## config.mk

```make
export PLATFORM = ihp-sg13g2
export DESIGN_NAME = scrolling_display_ctrl
export DESIGN_NICKNAME = d
export VERILOG_FILES = /design/src/rtl/scrolling_pkg.sv /design/src/rtl/scrolling_tick_gen.sv /design/src/rtl/scrolling_display_ctrl.sv
export SDC_FILE = /design/constraint.sdc
export NUM_CORES = 1
export LEC_CHECK = 0
export ABC_AREA = 0
export BUFFER_PORTS_ARGS = -buffer_cell sg13g2_buf_2
export CORE_AREA = 24 24 270 273
export CTS_BUF_LIST = sg13g2_buf_4
export DETAILED_ROUTE_END_ITERATION = 8
export DIE_AREA = 0 0 294 297
export HOLD_SLACK_MARGIN = 0.12
export PLACE_DENSITY_LB_ADDON = 0.15
export SLEW_MARGIN = 20
export SYNTH_ARGS = -nofsm -noshare
export SYNTH_HDL_FRONTEND = slang
export SYNTH_SLANG_ARGS = --single-unit
export TNS_END_PERCENT = 10
```

## constraint.sdc

```tcl
create_clock -name clk -period 4.5 [get_ports clk]
set_input_delay 0.9 -clock clk [delete_from_list [all_inputs] [get_ports clk]]
set_output_delay 0.9 -clock clk [all_outputs]
set_load 0.1 [all_outputs]
```

## src/rtl/scrolling_pkg.sv

```systemverilog
// Shared types and constants for the scrolling display controller.
// Character format: bit4 = blank, bits[3:0] = hex digit.
package scrolling_pkg;

  localparam int CHAR_W = 5;
  localparam logic [CHAR_W-1:0] CHAR_BLANK = 5'h10;

  typedef enum logic [1:0] {
    MODE_LEFT   = 2'd0,
    MODE_RIGHT  = 2'd1,
    MODE_STATIC = 2'd2,
    MODE_BLINK  = 2'd3
  } scroll_mode_t;

  typedef enum logic [1:0] {
    ST_IDLE = 2'd0,
    ST_RUN  = 2'd1,
    ST_HIDE = 2'd2
  } scroll_state_t;

endpackage

```

## src/rtl/scrolling_tick_gen.sv

```systemverilog
// Step-period tick generator: counts 0..step_top and ticks on step_top.
// A held clear keeps the count at zero and suppresses the tick.
module scrolling_tick_gen #(
  parameter int CNT_W = 32
) (
  input  logic             clk,
  input  logic             rst,
  input  logic             clear,
  input  logic [CNT_W-1:0] step_top,
  output logic             tick
);

  logic [CNT_W-1:0] cnt_q;

  assign tick = !clear && (cnt_q == step_top);

  // Period counter, wraps to zero on the tick or on clear.
  always_ff @(posedge clk or negedge rst) begin
    if (!rst) begin
      cnt_q <= '0;
    end else if (clear || tick) begin
      cnt_q <= '0;
    end else begin
      cnt_q <= cnt_q + 1'b1;
    end
  end

endmodule

```

## src/rtl/scrolling_display_ctrl.sv

```systemverilog
// Scrolling display controller: character buffer, scroll window,
// blink control and registered digit outputs.
module scrolling_display_ctrl
  import scrolling_pkg::*;
#(
  parameter int N_DIGITS     = 8,
  parameter int BUFFER_DEPTH = 16,
  parameter int CNT_W        = 32
) (
  input  logic                               clk,
  input  logic                               rst,
  input  logic                               enable,
  input  logic [1:0]                         mode,
  input  logic [CNT_W-1:0]                   step_top,
  input  logic                               wr_en,
  input  logic [CHAR_W-1:0]                  wr_data,
  input  logic                               clr,
  output logic                               full,
  output logic                               empty,
  output logic [$clog2(BUFFER_DEPTH):0]      count,
  output logic                               overflow,
  output logic [N_DIGITS*CHAR_W-1:0]         digits,
  output logic                               step_pulse
);

  localparam int AW = $clog2(BUFFER_DEPTH);
  localparam int CW = AW + 1;
  localparam int LW = $clog2(BUFFER_DEPTH + N_DIGITS + 1);
  localparam int EW = LW + 1;
  localparam logic [EW-1:0] ND = EW'(N_DIGITS);

  scroll_state_t state_q, state_d;
  scroll_mode_t  mode_q, mode_w;

  logic [AW-1:0] head_q, head_d;
  logic [AW-1:0] tail_q, tail_d;
  logic [CW-1:0] count_q, count_d;
  logic [EW-1:0] ptr_q, ptr_d;
  logic [EW-1:0] len_q, len_d, idx;
  logic          vis_q, vis_d;
  logic          ovf_q, ovf_d;
  logic          pulse_q, pulse_d;
  logic [CHAR_W-1:0] ch;
  logic [N_DIGITS*CHAR_W-1:0] dig_q, dig_d;
  logic [CHAR_W-1:0] mem_q [BUFFER_DEPTH];

  logic tick, tclr, mchg, wr_acc;
  logic is_full, is_empty;

  assign mode_w   = scroll_mode_t'(mode);
  assign mchg     = (mode_w != mode_q);
  assign is_full  = (count_q == CW'(BUFFER_DEPTH));
  assign is_empty = (count_q == '0);
  assign wr_acc   = wr_en && !is_full && !clr;
  assign tclr     = (state_q == ST_IDLE) || clr || mchg;
  assign len_q    = EW'(count_q) + ND;

  scrolling_tick_gen #(
    .CNT_W(CNT_W)
  ) u_tick (
    .clk     (clk),
    .rst     (rst),
    .clear   (tclr),
    .step_top(step_top),
    .tick    (tick)
  );

  // Next-state for buffer, window pointer, FSM and the digit image.
  always_comb begin
    state_d = state_q;
    head_d  = head_q;
    tail_d  = tail_q;
    count_d = count_q;
    ptr_d   = ptr_q;
    vis_d   = vis_q;
    ovf_d   = ovf_q;
    pulse_d = 1'b0;
    idx     = '0;
    ch      = CHAR_BLANK;

    if (clr) begin
      head_d  = '0;
      tail_d  = '0;
      count_d = '0;
      ovf_d   = 1'b0;
    end else if (wr_en) begin
      if (is_full) begin
        ovf_d = 1'b1;
      end else begin
        tail_d  = tail_q + 1'b1;
        count_d = count_q + 1'b1;
      end
    end

    unique case (state_q)
      ST_IDLE: begin
        ptr_d = '0;
        vis_d = 1'b1;
        if (enable && !is_empty && !clr) begin
          state_d = ST_RUN;
        end
      end
      default: begin
        if (!enable || clr || is_empty) begin
          state_d = ST_IDLE;
          ptr_d   = '0;
          vis_d   = 1'b1;
        end else if (mchg) begin
          state_d = ST_RUN;
          ptr_d   = '0;
          vis_d   = 1'b1;
        end else if (tick) begin
          unique case (mode_w)
            MODE_LEFT: begin
              ptr_d = (ptr_q + 1'b1 == len_q) ? '0 : ptr_q + 1'b1;
            end
            MODE_RIGHT: begin
              ptr_d = (ptr_q == '0) ? len_q - 1'b1 : ptr_q - 1'b1;
            end
            MODE_BLINK: begin
              vis_d   = !vis_q;
              state_d = vis_q ? ST_HIDE : ST_RUN;
            end
            default: ;
          endcase
          pulse_d = (mode_w != MODE_STATIC);
        end
      end
    endcase

    len_d = EW'(count_d) + ND;
    dig_d = {N_DIGITS{CHAR_BLANK}};
    if (state_d == ST_RUN) begin
      for (int i = 0; i < N_DIGITS; i++) begin
        idx = ptr_d + EW'(i);
        if (idx >= len_d) idx = idx - len_d;
        if (idx < EW'(count_d)) begin
          if (wr_acc && idx == EW'(count_q)) ch = wr_data;
          else ch = mem_q[AW'(EW'(head_q) + idx)];
          dig_d[(N_DIGITS-1-i)*CHAR_W +: CHAR_W] = ch;
        end
      end
    end
  end

  // Character storage, contents need no reset.
  always_ff @(posedge clk) begin
    if (wr_acc) mem_q[tail_q] <= wr_data;
  end

  // Control state and registered outputs.
  always_ff @(posedge clk or negedge rst) begin
    if (!rst) begin
      state_q <= ST_IDLE;
      mode_q  <= MODE_LEFT;
      head_q  <= '0;
      tail_q  <= '0;
      count_q <= '0;
      ptr_q   <= '0;
      vis_q   <= 1'b1;
      ovf_q   <= 1'b0;
      pulse_q <= 1'b0;
      dig_q   <= {N_DIGITS{CHAR_BLANK}};
    end else begin
      state_q <= state_d;
      mode_q  <= mode_w;
      head_q  <= head_d;
      tail_q  <= tail_d;
      count_q <= count_d;
      ptr_q   <= ptr_d;
      vis_q   <= vis_d;
      ovf_q   <= ovf_d;
      pulse_q <= pulse_d;
      dig_q   <= dig_d;
    end
  end

  assign full       = is_full;
  assign empty      = is_empty;
  assign count      = count_q;
  assign overflow   = ovf_q;
  assign digits     = dig_q;
  assign step_pulse = pulse_q;

endmodule

```

; Word level (Yosys, flattened, before mapping)
; Memories as Yosys holds them, arrays and structs flattened.
; Index checks and enable logic that the tools add are counted.
[classes]
order_cmp = 16
addsub = 23
reduce_logical = 35
n_mux = 68
n_eq_ne = 17
[ops]
columns = op, n
row1 = $mux 6, 22
row2 = $mux 5, 19
row3 = $eq 6x5->1, 8
row4 = $ge 6x6->1, 8
row5 = $lt 6x5->1, 8
row6 = $sub 6x6->6, 8
row7 = $mux 40, 1
row8 = $add 32x1->32 const B, 1
row9 = $eq 32x32->1, 1
row10 = $mux 32, 1
row11 = $add 6x3->6 const B, 4
row12 = $mux 1, 14
row13 = $mux 2, 7
row14 = $logic_and 1x1->1, 13
row15 = $add 5x4->6 const B, 2
row16 = $add 6x1->6 const B, 2
row17 = $add 6x2->6 const B, 2
row18 = $mux 4, 3
row19 = $pmux 6 s2, 1
row20 = $sub 6x1->6 const B, 2
row21 = $reduce_bool 4->1, 2
row22 = $eq 6x6->1, 1
row23 = $logic_not 1->1, 6
row24 = $logic_not 6->1, 1
row25 = 12 further kinds, 22
[word_totals]
mem_count = 1
ramBits = 80
word_cells = 170
register_bits = 94
in_bits = 44
output_inout_bits = 49
[mem_list]
columns = name, depth, width, read_ports, rd_clocked_by_memory_dff, wr, line
row1 = mem_q, 16, 5, 8, 0, 1, scrolling_display_ctrl.sv:45  ; logic [CHAR_W-1:0] mem_q [BUFFER_DEPTH];

; Depth between registers and ports, before layout
; Gate-level depths: netlist (run 1).
[depth]
depth_word = 18
ltp_mapped = 31
ltp_nobuf = 19

; By module
; From an unflattened synthesis (run 1), not the netlist that was laid out.
[hier_totals]
hier_cells = 2514
area_unflattened_um2 = 36304.1
[modules_own_cells]
columns = module, cells_each, seq_area_each_um2, area_each_um2, n_inst
row1 = scrolling_display_ctrl, 2313, 6956.4, 32769.7, 1
row2 = scrolling_tick_gen, 201, 1567.6, 3534.5, 1

; Least setup slack after synthesis (run 1)
; OpenSTA, ideal clock, no wires.
[synth_path]
path_kind = input-to-reg
start = input mode[1]
end = register dig_q[25], in the netlist digits[25]
stages = 27
t_required_ps = 4376
path_slack_ps = 431
setup_time_ps = 124
path_buffers = 11
t_arrival_ps = 3945
cell_sequence = buf_16 -> xor2_1 -> nor4_2 -> and3_1 -> buf_8 -> and4_1 -> buf_8 -> nand4_1 -> buf_4 -> a22oi_1 -> buf_8 -> or3_1 -> buf_1 -> mux2_1 -> buf_4 -> and2_1 -> buf_2 -> a21o_1 -> buf_4 -> a221oi_1 -> xnor2_1 -> buf_8 -> buf_8 -> mux2_1 -> mux4_1 -> nor3_1 -> nor4_2
[synth_between]
elab_chain_len = 17
word_cells_on_any_way = 30
classes_between = 2 x add/sub / 2 x order compare / 5 x eq/ne / 15 x mux / 5 x reduce/logical / 1 x memory
[synth_rtl]
columns = item, line
row1 = "start, declared", scrolling_display_ctrl.sv:13  ; input logic [1:0] mode,
row2 = branches (longest 16 deep; another with $add 6x2->6), n/a
row3 = $mux 40 (*), scrolling_display_ctrl.sv:133  ; if (state_d == ST_RUN) begin
row4 = net dig_d[25], scrolling_display_ctrl.sv:44  ; logic [N_DIGITS*CHAR_W-1:0] dig_q, dig_d;
row5 = "end signal, assigned", scrolling_display_ctrl.sv:163  ; dig_q <= {N_DIGITS{CHAR_BLANK}};
row6 = "end signal, assigned", scrolling_display_ctrl.sv:174  ; dig_q <= dig_d;
row7 = "end, declared", scrolling_display_ctrl.sv:44
; Mark *: on every way through the listed nets, which the timed path passes. The select of a mux whose other input is x is not followed.
; A chain may end at the register's enable or synchronous reset.

; Final worst setup path (run 1)
[layout_path]
start = input step_top[0]
end = register dig_q[25], in the netlist digits[25]
[layout_between]
elab_chain_len = 15
word_cells_on_any_way = 23
classes_between = 2 x add/sub / 2 x order compare / 3 x eq/ne / 13 x mux / 2 x reduce/logical / 1 x memory
[layout_rtl]
columns = item, line
row1 = "start, declared", scrolling_display_ctrl.sv:14  ; input logic [CNT_W-1:0] step_top,
row2 = $eq 32x32->1 (*), scrolling_tick_gen.sv:15  ; assign tick = !clear && (cnt_q == step_top);
row3 = $logic_and 1x1->1 (*), scrolling_tick_gen.sv:15
row4 = $mux 6 (*), scrolling_display_ctrl.sv:112  ; end else if (tick) begin
row5 = $mux 6 (*), scrolling_display_ctrl.sv:108  ; end else if (mchg) begin
row6 = $mux 6 (*), scrolling_display_ctrl.sv:104  ; if (!enable || clr || is_empty) begin
row7 = $mux 6 (*), scrolling_display_ctrl.sv:95  ; unique case (state_q)
row8 = net ptr_d[4], scrolling_display_ctrl.sv:38  ; logic [EW-1:0] ptr_q, ptr_d;
row9 = $add 6x2->6 (*), scrolling_display_ctrl.sv:135  ; idx = ptr_d + EW'(i);
row10 = $sub 6x6->6 / $ge 6x6->1 (equally long branches), scrolling_display_ctrl.sv:136  ; if (idx >= len_d) idx = idx - len_d;
row11 = $mux 6 (*), scrolling_display_ctrl.sv:136
row12 = $mux 6 (*), scrolling_display_ctrl.sv:133
row13 = branches (longest 3 deep; another with $mem_v2 16x5), n/a
row14 = $mux 5 (*), scrolling_display_ctrl.sv:137  ; if (idx < EW'(count_d)) begin
row15 = $mux 40 (*), scrolling_display_ctrl.sv:133
row16 = net dig_d[25], scrolling_display_ctrl.sv:44
; Marks and branches as above.

==> metrics.md, run 1 <==
| Metric | Value |
|---|---|
| Fraction of layout cells with a size suffix above 1 | 0.1146 |
| Mapped Cells | approximately 2700 |
| Final net count | approximately 3100 |
| Worst Path Arrival | around 4600 ps |
| Routed wl Metal3 | 46940 µm |
| First-pass GRT wire length | 158600 µm |
| CTS Sinks | between 150 and 200 |
| Hold_ws | between 200 and 300 ps |
| DRC viols | 0 |
| Root buffer cell | buf_4 |
| Final WL | 106900 µm |
| R2R Setup Slk | about 300 ps |
| Max-fanout violation count | 1 |
| Crit. End Element | register |
| Status | finished with violations |
| Die Ht | between 200 and 300 µm |
| Worst-path maximum fanout | 8 |
| Via density | between 7 and 8 |
| Min-delay worst type | register to register |
| Final setup margin | roughly 200 ps |
| WP buf/inv | 10 |
| MaxCap Viol Count | 0 |
| Worst slack, placed | -451.9 ps |
| Vias in the first global route | between 20000 and 25000 |
| WS Path Type | input pin to register |
| Worst VDD drop | between 2000 and 3000 µV |
| Global placement routability congestion | 0.6309 |
| Io pins | just over 90 |
| Core area | 60380 µm² |
| Critical Path Slowest Stage Cell | nor4_1 |
| TritonCTS clock tree | built |
| Highest-count cells in the layout ignoring fill and taps | 458 x buf_1, 225 x nand2_1, 219 x mux2_1 |
| Final period util | 0.9563 |
| Rel. slew slack | 0.6969 |
| Cell Rows | 65 |
| CP top delay family | simple AND/OR/NAND/NOR gates |
| Initial antenna violation count | 0 |
| Final ANT Viol Nets | 0 |
| Min cycle time layout | between 4000 and 5000 ps |
| Hold buffers post-CTS | 0 |
| Port Buffers | 92 |
| Syn avg cell area | about 15 µm² |
| Total die area | just under 90000 µm² |
| DRT Metal2 WL | between 40000 and 50000 µm |
| Wire length per cell | roughly 35 µm |
| Post-DP HPWL | between 80000 and 90000 µm |
| Unrepaired setup endpoints after global routing | no |
| Tap Count | 0 |
| GRT Total Usage | 0.1562 |
| Post-CTS Repair Setup Buffers | 0 |
| CP peak stage delay | 240 ps |
| Commonest non-fill, non-tap cell in the layout | buf_1 |
| Setup-failing EPs final | 0 |
| Register area share after synthesis | 0.2201 |
| Count of different cell masters after synthesis | 43 |
| # H-tree levels | 5 |
| Remaining global-route overflow | 0 |
| DR vias | 22610 |
| Achievable Freq | 232.4 MHz |
| Required time of the worst setup path | ~4800 ps |
| Starting Density | 0.6414 |
| Worst setup SP type | input pin |
| Synthesized area | 38730 µm² |
| Final Slew Violations | 0 |
| Num CTS Buffers | 49 |
| Max layer used | Metal5 |
| Metal4 wire length | around 13000 µm |
| Largest net degree at the start of global routing | 17 |
| Clk slew on worst S/H paths | 50 ps |
| Clk_skew | about 18 ps |
| Die W | a little under 300 µm |
| Max Root-Sink Buffers | 3 |
| Initial DRT Pass Iterations | 5 |
| Post-CTS resize count | 1 |
| Starting DRT DRC Count | 2491 |
| Sum Neg Setup Slack | 0 ps |
| Clock latency at the later pin of the worst-skew pair | about 400 ps |
| Antenna diodes | 0 |
| Failing checks | fanout limit |
| Measured slew at the worst slew-check pin | 760.1 ps |
| YS warnings | 1 |
| PD cells | 87.55 nW/µm² |
| Static Leak | between 1 and 1.5 µW |
| Final core utilization | 0.6923 |
| Final Hold Vio Count | 0 |
| Seq cells post-synth | 174 |
| Area Overhead vs Synth | 7.931% |
| Crit path top cell by count | buf_2 |
-- where the power goes --
group | total [µW] | switching (µW) | internal [µW]
registers | 2210 | 38.6 | 2170
logic | 631 | 370 | 260
clock network | 824 | 415 | 408
total | 3660 | 824 | 2830
-- tightest hold or removal path, cell delays in order (launching register included) --
cell,delay [ps]
dfrbpq_1,190
nand2_1,40
o21ai_1,40
-- worst paths after layout --
check / cells after the start / from / to
max in group asynchronous: 6 / rst / digits[37]
hold reg to reg: 2 / mem_q[11][2] / mem_q[11][2]
setup reg to reg: 27 / ptr_q[1] / digits[25]
hold / removal: 2 / mem_q[11][2] / mem_q[11][2]
setup / recovery: 27 / step_top[0] / digits[25]
min in group asynchronous: 1 / rst / digits[34]
-- layout make-up --
class / instances / area, µm²
Clock buffer: 49 / 711.2
Tie cell: 80 / 580.6
Sequential cell: 174 / 8524
Inverter: 56 / 313.9
Clock inverter: 14 / 76.20
Timing Repair Buffer: 693 / 6468
Fill cell: 2940 / 18580
Multi-Input combinational cell: 1961 / 25130
-- flip-flops by register name, summed over array words and instances (netlist names), 2 cells and up --
signal,flops
mode_q,2
ptr_q,6
state_q,2
count,5
digits,40
mem_q,80
u_tick.cnt_q,32
tail_q,4
-- metal layers --
metal   track usage  up-vias
Metal2       0.3657    10550
Metal3       0.2462     1703
Metal4      0.02413       76
Metal5     0.001625        -
Metal1            -    10280
-- per-stage QoR --
| stage | area [µm²] | power, µW | cells |
|---|---|---|---|
| after floorplan | 39310 | 2646 | 2733 |
| final | 41800 | 3660 | 3027 |
| after global placement | 40990 | 2811 | 2963 |
| after CTS | 41790 | 3629 | 3028 |
| after global routing | 41800 | 3764 | 3027 |
| after detailed placement | 41000 | 2835 | 2965 |
-- kinds of logic after synthesis --
| kind of cell | after synthesis | share of synthesized area |
|---|---|---|
| and+or+nand+nor | 987 | 0.2414 |
| buffers and inverters | 518 | 0.1312 |
| AOI/OAI and AO/OA | 461 | 0.1259 |
| muxes | 332 | 0.2133 |
| xor gates and xnor gates | 181 | 0.06784 |
| DFF | 174 | 0.2201 |
| other | 1 | 0.0001874 |
-- synth_stat cells, drive strengths merged --
library cell	instances	area, µm²
nand4	50	544.3
mux2	220	3993
tiehi	1	7.258
a21oi	104	981.6
or4	28	406.4
and2	42	381.0
or3	21	266.7
nor2	209	1531
buf	462	4768
o21ai	167	1515
and4	41	595.1
nand2	231	1698
nor4	49	762.0
a21o	37	471.7
nor3	115	1145
dfrbpq	174	8524
mux4	112	4267
xnor2	147	2134
nand3b	7	88.91
and3	44	558.8
or2	26	235.9
inv	56	313.9
xor2	34	493.5
a221oi	68	987.0
nor2b	28	254.0
nand3	63	571.5
nand2b	33	310.3
a22oi	85	922.1
(Power assumes the default switching activity.)
==> run 2, diff against run 1 <==
--- a/config.mk
+++ b/config.mk
@@ -13,6 +13,7 @@
 export DIE_AREA = 0 0 294 297
 export HOLD_SLACK_MARGIN = 0.12
 export PLACE_DENSITY_LB_ADDON = 0.15
+export RECOVER_POWER = 100
 export SLEW_MARGIN = 20
 export SYNTH_ARGS = -nofsm -noshare
 export SYNTH_HDL_FRONTEND = slang
==> metrics.md, run 2 (same netlist as run 1, synthesis figures left out) <==
| Metric | Value |
|---|---|
| Status | finished with violations |
| Failing checks | fanout limit |
| Seq pwr share | 0.602 (about the same) |
| DR vias | 22700 (+0.43%) |
| Reg with most FFs | mem_q |
| Worst setup SP type | input pin |
| Post-placement cell area | 41000 µm² (unchanged) |
| WP buf/inv | 9 (-1) |
| Clock power frac | 0.225 (about the same) |
| Routed wl Metal3 | 46900 µm (about the same) |
| Post-DP HPWL | 86860 µm (unchanged) |
| Total die area | 87320 µm² (unchanged) |
| DRT Metal2 WL | 46750 µm (+0.20%) |
| WHS Path Cells | 2 (unchanged) |
| Final Slew Violations | 0 (unchanged) |
| Rel. slew slack | 0.6858 (-0.01110) |
| Wire length per cell | 35.31 µm (about the same) |
| Total design power | 3659 µW (about the same) |
| Crit Reg-Reg Endpoint | digits[23] |
| Worst-path maximum fanout | 8 (unchanged) |
| R2r worst-path depth | 22 (-19%) |
| Max layer used | Metal5 |
| Clk slew on worst S/H paths | 50 ps (about the same) |
| Initial DRT Pass Iterations | 5 (unchanged) |
| Cell Rows | 65 (unchanged) |
| Clock latency at the later pin of the worst-skew pair | 410 ps (about the same) |
| Sw frac | 0.2254 (+0.0003998) |
| Final period util | 0.9789 (+0.02263) |
| Highest-count cells in the layout ignoring fill and taps | 523 x buf_1, 226 x nand2_1, 219 x mux2_1 |
| Final net count | 3059 (unchanged) |
| Vias in the first global route | 21320 (unchanged) |
| Final Hold Vio Count | 0 (unchanged) |
| Remaining global-route overflow | 0 (unchanged) |
| Post-Layout Cell Count | 3027 (unchanged) |
| Required time of the worst setup path | 4790 ps (about the same) |
| CP top delay family | simple AND/OR/NAND/NOR gates |
| R2R Setup Slk | 250 ps (-50 ps) |
| Antenna diodes | 0 (unchanged) |
| CP peak stage delay | 230 ps (about the same) |
| Crit path top cell by count | buf_2 |
| Tap Count | 0 (unchanged) |
| Max reg flops | 80 (unchanged) |
| Via density | 7.500 (+0.43%) |
| Critical Path Slowest Stage Cell | and4_1 |
| Static Leak | 1.391 µW (-0.12%) |
| Final WL | 106900 µm (about the same) |
| First-pass GRT wire length | 158600 µm (unchanged) |
| Unrepaired setup endpoints after global routing | no |
| CTS Sinks | 174 (unchanged) |
| Root buffer cell | buf_4 |
| Hold Path Origin | mem_q[11][2] |
| Commonest non-fill, non-tap cell in the layout | buf_1 |
| Final setup margin | 94.87 ps (-101.9 ps) |
| Max-fanout violation count | 1 (unchanged) |
| Core area | 60380 µm² (unchanged) |
| Port Buffers | 92 (unchanged) |
| P_sw | 825.0 µW (+0.17%) |
| TritonCTS clock tree | built |
| Initial antenna violation count | 0 (unchanged) |
| GRT Total Usage | 0.1562 (unchanged) |
| Starting DRT DRC Count | 2449 (-1.7%) |
| Critical R2R Launch | ptr_q[2] |
| Worst VDD drop | 2830 µV (about the same) |
| Max Root-Sink Buffers | 3 (unchanged) |
| Internal power | 2833 µW (about the same) |
| Sum Neg Setup Slack | 0 ps (unchanged) |
| Metal4 wire length | 12510 µm (-0.46%) |
| Achievable Freq | 227.0 MHz (-2.3%) |
| Min cycle time layout | 4405 ps (+101.9 ps) |
| Final ANT Viol Nets | 0 (unchanged) |
| Die W | 294 µm (unchanged) |
| Fin area | 41630 µm² (-0.41%) |
| Post-CTS Repair Setup Buffers | 0 (unchanged) |
| Setup-failing EPs final | 0 (unchanged) |
| Area Overhead vs Synth | 7.486% |
| Crit. End Element | register |
| Worst slack, placed | -451.9 ps (unchanged) |
| # H-tree levels | 5 (unchanged) |
| MaxCap Viol Count | 0 (unchanged) |
| PD cells | 87.90 nW/µm² (+0.40%) |
| WS Path Type | input pin to register |
| Hold path endpoint | mem_q[11][2] |
| DRC viols | 0 (unchanged) |
| Critical Path Start | mode[1] |
| Worst Path Arrival | 4700 ps (+100 ps) |
| Global placement routability congestion | 0.6309 (unchanged) |
| Starting Density | 0.6414 (unchanged) |
| Comb pwr share | 0.172 (about the same) |
| Clk_skew | 19.01 ps (+1.078 ps) |
| Num CTS Buffers | 49 (unchanged) |
| Largest net degree at the start of global routing | 17 (unchanged) |
| Post-Place Cells | 2965 (unchanged) |
| Die Ht | 297 µm (unchanged) |
| Min-delay worst type | register to register |
| Fraction of layout cells with a size suffix above 1 | 0.09085 (-0.02379) |
| Measured slew at the worst slew-check pin | 787.9 ps (+27.84 ps) |
| Io pins | 93 (unchanged) |
==> run 2: through the flow <==
step                hold slack, ps    util
CTS                          293.7  0.6921
finish                       295.1  0.6895
global placement             275.2  0.6788
floorplan                    285.8       -
detailed placement           281.6  0.6791
global route                 323.9  0.6895
==> run 2: area by class of cell <==
class,instances,area (µm²)
repair buffers,693,6336
tie cells,80,580.6
clock inverters,14,76.20
flip-flops and latches,174,8524
fillers,2992,18750
multi-input cells,1961,25090
clock buffers,49,711.2
inverters,56,312.1
==> run 2: what timing repair did <==
item                                    in CTS  in global routing
resized for setup                            1                  3
hold buffers                                 0                  0
endpoints found under the setup margin       1                  3
pin swaps                                    0                  0
==> run 2: worst max-delay path by stage <==
stage,end,slack [ps],cells past startpoint
after floorplan,digits[25],430,27
after global placement,digits[25],-40,26
after detailed placement,digits[25],-450,27
after CTS,digits[25],40,29
after global routing,digits[23],40,22
final,digits[25],90,26
==> run 2: worst min-delay path, delay by kind of cell, from the launching register on <==
family	cells	cell delay [ps]
simple gates	1	40
flops	1	190
compound gates	1	40
==> run 2: per-layer routing <==
layer   track usage  vias to the layer above
Metal5     0.001625                        -
Metal1            -                    10290
Metal3       0.2462                     1756
Metal2       0.3657                    10580
Metal4      0.02413                       82
==> run 2: power by group through the flow <==
stage          Sequential (µW)  Combinational (µW)  Clock [µW]
2_1_floorplan             2210                 436           0
3_3_place_gp              2230                 582           0
3_5_place_dp              2230                 603           0
4_1_cts                   2200                 606         819
5_1_grt                   2210                 667         886
6_report                  2200                 630         825
